==> src/rtl/uart_pkg.sv <==
// rtl/uart_pkg.sv - shared UART parity encodings, FSM states and divider helper
//
// Used by the receiver and the transmitter.
//   PAR_NONE / PAR_EVEN / PAR_ODD : 2-bit parity mode encodings
//   uart_state_t                  : frame FSM states
//   calc_div()                    : clocks per oversample tick, never below 1
package uart_pkg;

  localparam logic [1:0] PAR_NONE = 2'b00;
  localparam logic [1:0] PAR_EVEN = 2'b01;
  localparam logic [1:0] PAR_ODD  = 2'b10;

  typedef enum logic [2:0] {
    ST_IDLE   = 3'd0,
    ST_START  = 3'd1,
    ST_DATA   = 3'd2,
    ST_PARITY = 3'd3,
    ST_STOP   = 3'd4
  } uart_state_t;

  function automatic int calc_div(input int clk_freq, input int baud, input int os);
    int d;
    d = clk_freq / (baud * os);
    return (d < 1) ? 1 : d;
  endfunction

endpackage

==> src/rtl/uart_os_tick_gen.sv <==
// rtl/uart_os_tick_gen.sv - oversample tick divider, held at zero while cleared
//
// Ports:
//   clk     : system clock
//   i_rst   : asynchronous active-high reset
//   i_clear : holds the divider at zero, no ticks while high
//   o_tick  : one-clock pulse every DIV clocks while not cleared
module uart_os_tick_gen #(
  parameter int DIV = 1
) (
  input  logic clk,
  input  logic i_rst,
  input  logic i_clear,
  output logic o_tick
);

  localparam int W = (DIV > 1) ? $clog2(DIV) : 1;
  localparam logic [W-1:0] LAST = W'(DIV - 1);

  logic [W-1:0] cnt;

  always_ff @(posedge clk or posedge i_rst) begin
    if (i_rst) begin
      cnt <= '0;
    end else if (i_clear || (cnt == LAST)) begin
      cnt <= '0;
    end else begin
      cnt <= cnt + 1'b1;
    end
  end

  assign o_tick = !i_clear && (cnt == LAST);

endmodule

==> src/rtl/uart_rx.sv <==
// rtl/uart_rx.sv - oversampling UART receiver with parity, framing and overrun flags
//
// Ports:
//   clk          : system clock, rising edge
//   i_rst        : asynchronous active-high reset
//   i_rx         : serial line, idle high, asynchronous to clk
//   i_ack        : consumer has taken o_data
//   o_data       : last received word (updated even on errors)
//   o_valid      : o_data holds an unacknowledged word
//   o_busy       : frame in progress
//   o_frame_err  : stop bit sampled low on last frame
//   o_parity_err : parity mismatch on last frame
//   o_overrun    : a frame completed while o_valid was high (sticky until i_ack)
module uart_rx
  import uart_pkg::*;
#(
  parameter int         NB_DATA    = 8,
  parameter logic [1:0] F_PARITY   = PAR_NONE,
  parameter int         CLK_FREQ   = 100000000,
  parameter int         BAUD_RATE  = 115200,
  parameter int         OVERSAMPLE = 16
) (
  input  logic               clk,
  input  logic               i_rst,
  input  logic               i_rx,
  input  logic               i_ack,
  output logic [NB_DATA-1:0] o_data,
  output logic               o_valid,
  output logic               o_busy,
  output logic               o_frame_err,
  output logic               o_parity_err,
  output logic               o_overrun
);

  localparam int DIV  = calc_div(CLK_FREQ, BAUD_RATE, OVERSAMPLE);
  localparam int OS_W = (OVERSAMPLE > 1) ? $clog2(OVERSAMPLE) : 1;
  localparam int BC_W = $clog2(NB_DATA + 1);
  localparam logic [OS_W-1:0] OS_LAST   = OS_W'(OVERSAMPLE - 1);
  localparam logic [OS_W-1:0] HALF_LAST = OS_W'((OVERSAMPLE / 2 > 0) ? OVERSAMPLE / 2 - 1 : 0);
  localparam logic [BC_W-1:0] BIT_LAST  = BC_W'(NB_DATA - 1);

  uart_state_t state, state_nxt;

  logic               rx_meta, rx_sync, rx_prev;
  logic               tick;
  logic [OS_W-1:0]    os_cnt;
  logic [BC_W-1:0]    bit_cnt;
  logic [NB_DATA-1:0] shreg;
  logic               par_bit;
  logic               os_clr, shift_en, par_en, done;
  logic               data_par, exp_par, par_mismatch;

  // Two-flop synchronizer plus a history flop for falling-edge detection.
  // All reset high so a reset never looks like a start edge.
  always_ff @(posedge clk or posedge i_rst) begin
    if (i_rst) begin
      rx_meta <= 1'b1;
      rx_sync <= 1'b1;
      rx_prev <= 1'b1;
    end else begin
      rx_meta <= i_rx;
      rx_sync <= rx_meta;
      rx_prev <= rx_sync;
    end
  end

  // Divider stays cleared through IDLE, including the edge-detect clock,
  // so the first tick lands DIV clocks after the frame is entered.
  uart_os_tick_gen #(.DIV(DIV)) u_tick (
    .clk     (clk),
    .i_rst   (i_rst),
    .i_clear (state == ST_IDLE),
    .o_tick  (tick)
  );

  always_ff @(posedge clk or posedge i_rst) begin
    if (i_rst) begin
      state <= ST_IDLE;
    end else begin
      state <= state_nxt;
    end
  end

  always_comb begin
    state_nxt = state;
    os_clr    = 1'b0;
    shift_en  = 1'b0;
    par_en    = 1'b0;
    done      = 1'b0;
    case (state)
      ST_IDLE: begin
        if (rx_prev && !rx_sync) begin
          state_nxt = ST_START;
        end
      end
      ST_START: begin
        // Mid start bit: a high line means the edge was a glitch.
        if (tick && (os_cnt == HALF_LAST)) begin
          os_clr    = 1'b1;
          state_nxt = rx_sync ? ST_IDLE : ST_DATA;
        end
      end
      ST_DATA: begin
        if (tick && (os_cnt == OS_LAST)) begin
          os_clr   = 1'b1;
          shift_en = 1'b1;
          if (bit_cnt == BIT_LAST) begin
            state_nxt = (F_PARITY == PAR_NONE) ? ST_STOP : ST_PARITY;
          end
        end
      end
      ST_PARITY: begin
        if (tick && (os_cnt == OS_LAST)) begin
          os_clr    = 1'b1;
          par_en    = 1'b1;
          state_nxt = ST_STOP;
        end
      end
      ST_STOP: begin
        if (tick && (os_cnt == OS_LAST)) begin
          done      = 1'b1;
          state_nxt = ST_IDLE;
        end
      end
      default: state_nxt = ST_IDLE;
    endcase
  end

  always_ff @(posedge clk or posedge i_rst) begin
    if (i_rst) begin
      os_cnt  <= '0;
      bit_cnt <= '0;
      shreg   <= '0;
      par_bit <= 1'b0;
    end else begin
      if (os_clr || (state == ST_IDLE)) begin
        os_cnt <= '0;
      end else if (tick) begin
        os_cnt <= os_cnt + 1'b1;
      end

      if (state == ST_IDLE) begin
        bit_cnt <= '0;
      end else if (shift_en) begin
        bit_cnt <= bit_cnt + 1'b1;
      end

      // LSB arrives first: shift in at the top, it ends up in bit 0.
      if (shift_en) begin
        shreg <= {rx_sync, shreg[NB_DATA-1:1]};
      end

      if (par_en) begin
        par_bit <= rx_sync;
      end
    end
  end

  assign data_par     = ^shreg;
  assign exp_par      = (F_PARITY == PAR_ODD) ? ~data_par : data_par;
  assign par_mismatch = (F_PARITY != PAR_NONE) && (par_bit != exp_par);

  // Completion wins over a same-clock ack for o_valid; the ack still
  // clears o_overrun, and overrun only sets when nobody acknowledged.
  always_ff @(posedge clk or posedge i_rst) begin
    if (i_rst) begin
      o_data       <= '0;
      o_valid      <= 1'b0;
      o_frame_err  <= 1'b0;
      o_parity_err <= 1'b0;
      o_overrun    <= 1'b0;
    end else if (done) begin
      o_data       <= shreg;
      o_frame_err  <= ~rx_sync;
      o_parity_err <= par_mismatch;
      o_valid      <= 1'b1;
      if (o_valid && !i_ack) begin
        o_overrun <= 1'b1;
      end else if (i_ack) begin
        o_overrun <= 1'b0;
      end
    end else if (i_ack && o_valid) begin
      o_valid   <= 1'b0;
      o_overrun <= 1'b0;
    end
  end

  assign o_busy = (state != ST_IDLE);

endmodule
==> config.mk <==
export PLATFORM = asap7
export DESIGN_NAME = uart_rx
export DESIGN_NICKNAME = d
export VERILOG_FILES = /design/src/rtl/uart_pkg.sv /design/src/rtl/uart_os_tick_gen.sv /design/src/rtl/uart_rx.sv
export SDC_FILE = /design/constraint.sdc
export NUM_CORES = 1
export LEC_CHECK = 0
export ABC_AREA = 1
export BUFFER_PORTS_ARGS = -buffer_cell BUFx2_ASAP7_75t_R
export CAP_MARGIN = 0
export CELL_PAD_IN_SITES_DETAIL_PLACEMENT = 0
export CELL_PAD_IN_SITES_GLOBAL_PLACEMENT = 1
export CORE_ASPECT_RATIO = 0.7
export CORE_MARGIN = 3
export CORE_UTILIZATION = 42
export CORNER = BC
export DETAILED_ROUTE_END_ITERATION = 8
export PLACE_DENSITY = 0.74
export SYNTH_ARGS = -nofsm -noshare
export SYNTH_HDL_FRONTEND = slang
export SYNTH_SLANG_ARGS = --single-unit
export TNS_END_PERCENT = 100
==> constraint.sdc <==
# times in ps, capacitances in fF
create_clock -name clk -period 180 [get_ports clk]
set_clock_uncertainty 5 [all_clocks]
set_input_delay 18 -clock clk [delete_from_list [all_inputs] [get_ports clk]]
set_output_delay 18 -clock clk [all_outputs]
set_load 0.5 [all_outputs]
==> run metrics, run 1 <==
cell taking the most area after synthesis=DFFASRHQNx1; fin worst setup slack=-3.80 ps; critical path endpoint category=flop; top cells by area, synth=DFFASRHQNx1, NOR2x1, INVx1; Clk network pwr share=16.6%; fill count=397; worst-path maximum fanout=4; Largest delay share family, worst path=flip-flops; Max Slew Vio Count=0; antenna fix cells=0; ordered list of cells on the worst path=INVx1 -> NAND2x2 -> NOR3x2 -> NAND3x2 -> BUFx3 -> OAI21x1 -> AOI21x1 -> NOR2x1; crit start category=flop; DP HPWL=421 µm; htree depth=2; count leader, synth=DFFASRHQNx1; Max clock buf depth=2; final worst-path cycle share=102%; Ys Warns=1; Async SR Flop Fraction=100%; clk sinks=39; R2R cell count=8; post-synthesis sequential area ratio=47.4%; Skew-Pair Late Insertion Delay=40 ps; vias in the first global route=1870; die width=16.3 µm; Synth top area share=47.4%; GR Overflow Total=0; final hold viol count=0; core area=69.3 µm²; Reg clk slew, reported paths=29 ps; total global-route track usage=3.24%; Power, Total=981 µW; DRT Wirelength=543 µm; final core occ=58.1%; Top FF cell, synth=DFFASRHQNx1; starting density of the core=45.1%; max_cap viols=0; CTS root buffer=BUFx2; Hold WC Path Type=in2reg; Final Critical Period=184 ps; drt via density=5.50; Synth Register Bits=39; Critical R2R Launch=u_tick.cnt[0]; power density cells=24400 nW/µm²; final RePlAce weighted congestion=0.534; Slew headroom=82.6%; Area Overhead vs Synth=28.8%; Hold Path Depth=4; CP Class=reg2reg; area of the multi-input gates=14.2 µm²; antenna-violating nets left=0; crit path buf inv count=2; NetSw=441 µW; DR iter-0 viols=58; capturing point of the worst reg2reg path=state[0]; combinational fraction of design power=55.4%; die area=215 µm²; Worst-Margin Slew=55.6 ps; slowest CP cell=DFFASRHQNx1; drt drc=0; Synth top cells by count=DFFASRHQNx1, INVx1, NOR2x1, NAND2x1; Mean Syn Cell Area=0.147 µm²; Ports=17; layout cell share with drive strength beyond 1=36.9%; M2 Routed Length=263 µm; CTS tree=done; mapped cell area=31.2 µm²; Hold Path End=rx_meta; M3 wire len=223 µm; top sig layer=M5; M4 wire len=49 µm; Unique masters post-synth=31; IO Port Bufs=15; Arr. time, crit path=206 ps; WL per Instance=1.48 µm; final setup vio count=23; FMAX=5440 MHz; first-pass GRT wire length=925 µm; vias=2019; first-pass iteration count of the detailed router=3; crit-path max cell delay=55 ps; Cells after Synth=213; num rows=25; outcome=finished with violations; chip height=13.2 µm; RSZ-0062 raised after global routing=yes; P_int=541 µW; Num CTS Buffers=5; worst reg-to-reg setup slack=-4 ps; switching share of power=44.9%; Sequential Power Share=28.0%; final net count=320; Min-Delay Startpoint=i_rx; Leakage Power=21.1 nW; largest net degree at the start of global routing=24; Peak supply drop=6860 µV; Req. time, crit path=202 ps; failing checks=setup timing; Sequential Area=14.8 µm²
[metal layers]
metal | global-route usage, % | up-vias
M7 | 0 | -
M6 | 0 | 0
M5 | 0.438 | 0
M4 | 1.35 | 12
M3 | 5.20 | 86
M2 | 8.83 | 1101
M1 | - | 820
[state kept, by name (all words and copies together) (netlist names), 3 cells and up]
| name | cells |
|---|---|
| os_cnt | 4 |
| shreg | 8 |
| state | 3 |
| o_data | 8 |
| bit_cnt | 4 |
| u_tick.cnt | 6 |
[how the worst max path moves through the flow]
stage / to / startpoint / cells after the start / slack [ps]
global route: state[0] / u_tick.cnt[0] / 8 / -10
floorplan: bit_cnt[2] / u_tick.cnt[2] / 8 / -10
detailed placement: shreg[2] / u_tick.cnt[2] / 8 / -3
finish: state[0] / u_tick.cnt[0] / 8 / -4
CTS: o_data[7] / u_tick.cnt[0] / 7 / -6
global placement: shreg[7] / u_tick.cnt[2] / 8 / -1
[cell usage in the layout, fill, tap and decap left out, types with 4 or more instances in the layout]
cell / instances
AO21x2: 11
NAND2x1: 12
AOI21x1: 7
INVx2: 5
OAI21x1: 10
NAND2x2: 5
NOR2x2: 6
BUFx2: 31
AO21x1: 11
BUFx6f: 6
INVx1: 34
NOR2x1: 33
OA21x2: 4
TIEHIx1: 39
AND3x1: 7
DFFASRHQNx1: 39
BUFx3: 31
[repair_timing]
item	4_1_cts	5_1_grt
endpoints found under the setup margin	24	33
hold buffers	10	0
gates cloned	1	0
pin swaps	15	6
hold endpoints to repair	7	0
setup buffers	3	0
resized for setup	10	2
[worst register-to-register path, stage delays in order (launching register included)]
cell	delay (ps)
DFFASRHQNx1	55
INVx1	18
NAND2x2	10
NOR3x2	17
NAND3x2	12
BUFx3	16
OAI21x1	18
AOI21x1	13
NOR2x1	9
[kinds of logic after synthesis]
logic type                Yosys count  share of synthesized area, %
and+or+nand+nor                    82                          28.7
xor gates and xnor gates            2                          1.03
DFF                                39                          47.4
buffers and inverters              45                          8.31
other                               2                         0.280
AOI/OAI and AO/OA                  43                          14.3
[cell type report]
class,instances,share of cell area (%)
timing repair buffer,63,13.7
inverter,40,4.79
multi-input combinational,127,35.3
tie,40,4.35
clock inverter,2,0.363
tap,50,3.63
clock buffer,6,1.09
sequential,39,36.8
[power groups by stage]
stage / Combinational [mW] / Sequential (mW) / Clock [mW]
6_report: 0.544 / 0.275 / 0.163
5_1_grt: 0.568 / 0.277 / 0.175
4_1_cts: 0.541 / 0.275 / 0.167
3_5_place_dp: 0.516 / 0.281 / 0
3_3_place_gp: 0.516 / 0.280 / 0
2_1_floorplan: 0.387 / 0.293 / 0
[metrics by stage]
step / setup slack [ps] / std cells / TNS (ps) / hold WS (ps) / cell area (µm²)
after floorplan: -9.88 / 251 / -135 / 3.03 / 33.1
after global placement: -0.964 / 345 / -3.67 / 14.2 / 38.1
after detailed placement: -3.21 / 345 / -15.9 / 14.2 / 38.1
after CTS: -5.52 / 367 / -58.2 / 4.02 / 40.2
after global routing: -10.1 / 367 / -221 / 3.60 / 40.2
final: -3.80 / 367 / -48.5 / 4.78 / 40.2
No activity file was read; power rests on OpenSTA's default activity.
==> inputs of run 2 (changes only) <==
Settings changed: GPL_ROUTABILITY_DRIVEN from default to 0, PLACE_DENSITY 0.74 to default, PLACE_DENSITY_LB_ADDON from default to 0.2.
==> run metrics, run 2 (synthesis results as in run 1) <==
DP HPWL=410 µm (-2.8%); Sequential Area=14.8 µm² (unchanged); fill count=367 (-7.6%); CP Class=reg2reg; R2R cell count=8 (unchanged); Max Slew Vio Count=0 (unchanged); die width=16.3 µm (unchanged); Skew-Pair Late Insertion Delay=40 ps (about the same); critical path endpoint category=flop; Min-Delay Startpoint=i_rx; Peak supply drop=7490 µV (+9.2%); area of the multi-input gates=14.7 µm² (+3.6%); vias in the first global route=1919 (+2.6%); P_int=549 µW (+1.6%); num rows=25 (unchanged); final hold viol count=0 (unchanged); crit start category=flop; Leakage Power=23.0 nW (+8.6%); die area=215 µm² (unchanged); antenna fix cells=0 (unchanged); Max clock buf depth=2 (unchanged); Req. time, crit path=202 ps (about the same); Hold WC Path Type=in2reg; IO Port Bufs=15 (unchanged); total global-route track usage=3.32% (+0.085 points); vias=2068 (+2.4%); largest registers=o_data: 8 flops, shreg: 8 flops, u_tick.cnt: 6 flops; Ports=17 (unchanged); drt drc=0 (unchanged); final setup vio count=24 (+4.3%); Clk network pwr share=16.3% (-0.3 points); worst-path maximum fanout=7 (+3); Hold Path Depth=4 (unchanged); Area Overhead vs Synth=33.1%; power density cells=24000 nW/µm² (-1.5%); clk sinks=39 (unchanged); fin worst setup slack=-7.38 ps (-3.58 ps); GR Overflow Total=0 (unchanged); Final Critical Period=187 ps (+3.58 ps); final worst-path cycle share=104% (+2.0 points); layout cell share with drive strength beyond 1=39.6% (+2.7 points); worst reg-to-reg setup slack=-7 ps (-4 ps); first-pass GRT wire length=948 µm (+2.5%); failing checks=setup timing; Critical R2R Launch=u_tick.cnt[5]; Arr. time, crit path=209 ps (+4 ps); CTS tree=done; NetSw=450 µW (+2.0%); max_cap viols=0 (unchanged); FMAX=5340 MHz (-1.9%); antenna-violating nets left=0 (unchanged); outcome=finished with violations; starting density of the core=45.1% (unchanged); capturing point of the worst reg2reg path=shreg[0]; Reg clk slew, reported paths=29 ps (about the same); Num CTS Buffers=5 (unchanged); DR iter-0 viols=38 (-34%); DRT Wirelength=555 µm (+2.2%); pre-CTS WS=-6.15 ps (-2.94 ps); Power, Total=999 µW (+1.8%); Slew headroom=78.4% (-4.2 points); Hold Path End=rx_meta; core area=69.3 µm² (unchanged); drt via density=5.54 (+0.78%); RSZ-0062 raised after global routing=yes; most frequent cells in the layout=DFFASRHQNx1, TIEHIx1, BUFx3; combinational fraction of design power=56.4% (+1.0 points); Sequential Power Share=27.3% (-0.7 points); first-pass iteration count of the detailed router=3 (unchanged); WL per Instance=1.49 µm (+0.57%); largest net degree at the start of global routing=40 (+67%); htree depth=2 (unchanged); Setup TNS=-83.6 ps (-35.1 ps); final net count=326 (+1.9%); Worst-Margin Slew=69.2 ps (+13.6 ps); CTS root buffer=BUFx2; switching share of power=45.0% (+0.11 points); chip height=13.2 µm (unchanged)
[run 2: changes by cell type in the layout (fill, tap and decap cells not counted), sizes merged]
cell,previous run,this run
BUF,69,75
[run 2: worst max-delay path by stage]
stage | start | endpoint | slack (ps)
CTS | os_cnt[1] | shreg[4] | -7
floorplan | u_tick.cnt[2] | bit_cnt[2] | -10
detailed placement | state[1] | state[0] | -6
finish | u_tick.cnt[5] | shreg[0] | -7
global placement | u_tick.cnt[1] | shreg[4] | -5
global route | u_tick.cnt[5] | shreg[4] | -14
[run 2: stage by stage]
stage | utilization, % | std cells | area [µm²] | hold WS (ps)
2_1_floorplan | - | 251 | 33.1 | 3.03
3_3_place_gp | 55.0 | 345 | 38.1 | 14.2
3_5_place_dp | 55.0 | 345 | 38.1 | 14.2
4_1_cts | 58.2 | 366 | 40.3 | 0.900
5_1_grt | 60.0 | 373 | 41.6 | 3.27
6_report | 60.0 | 373 | 41.6 | 4.88
[run 2: power by group through the flow]
stage               Sequential [mW]  Clock (mW)  Combinational [mW]
floorplan                     0.293           0               0.387
global placement              0.280           0               0.507
detailed placement            0.281           0               0.507
CTS                           0.274       0.169               0.539
global route                  0.275       0.175               0.587
finish                        0.273       0.163               0.563
[run 2: per-layer routing]
| metal | routed length, µm | vias to the layer above | share of wire (%) | GRT usage (%) |
|---|---|---|---|---|
| M1 | - | 833 | - | - |
| M7 | 0 | - | 0 | 0 |
| M3 | 238 | 76 | 43 | 5.55 |
| M2 | 262 | 1145 | 47 | 8.55 |
| M5 | 6 | 0 | 1.1 | 0.603 |
| M4 | 47 | 14 | 8.5 | 1.53 |
| M6 | 0 | 0 | 0 | 0 |
[run 2: final cells by class]
type	count	area share [%]
tie	40	4.21
tap	50	3.51
inverter	40	4.67
clock buffer	6	1.05
clock inverter	2	0.351
timing repair buffer	69	15.3
sequential	39	35.6
multi-input combinational	127	35.4
[run 2: worst max-delay path, cell delays in order, from the launching register on]
cell and delay (ps):
DFFASRHQNx1 52, NOR2x2 16, INVx2 11, NOR3x2 16, NAND3x2 20, NOR2x2 13, BUFx6f 17, NOR2x1 8
AO21x1 12
[run 2: timing repair]
action / 4_1_cts / 5_1_grt
pin swaps: 6 / 17
setup endpoints to repair: 19 / 32
cloned: 1 / 1
hold endpoints to repair: 42 / 4
resized for setup: 12 / 12
hold buffers: 8 / 1
setup buffers: 4 / 6
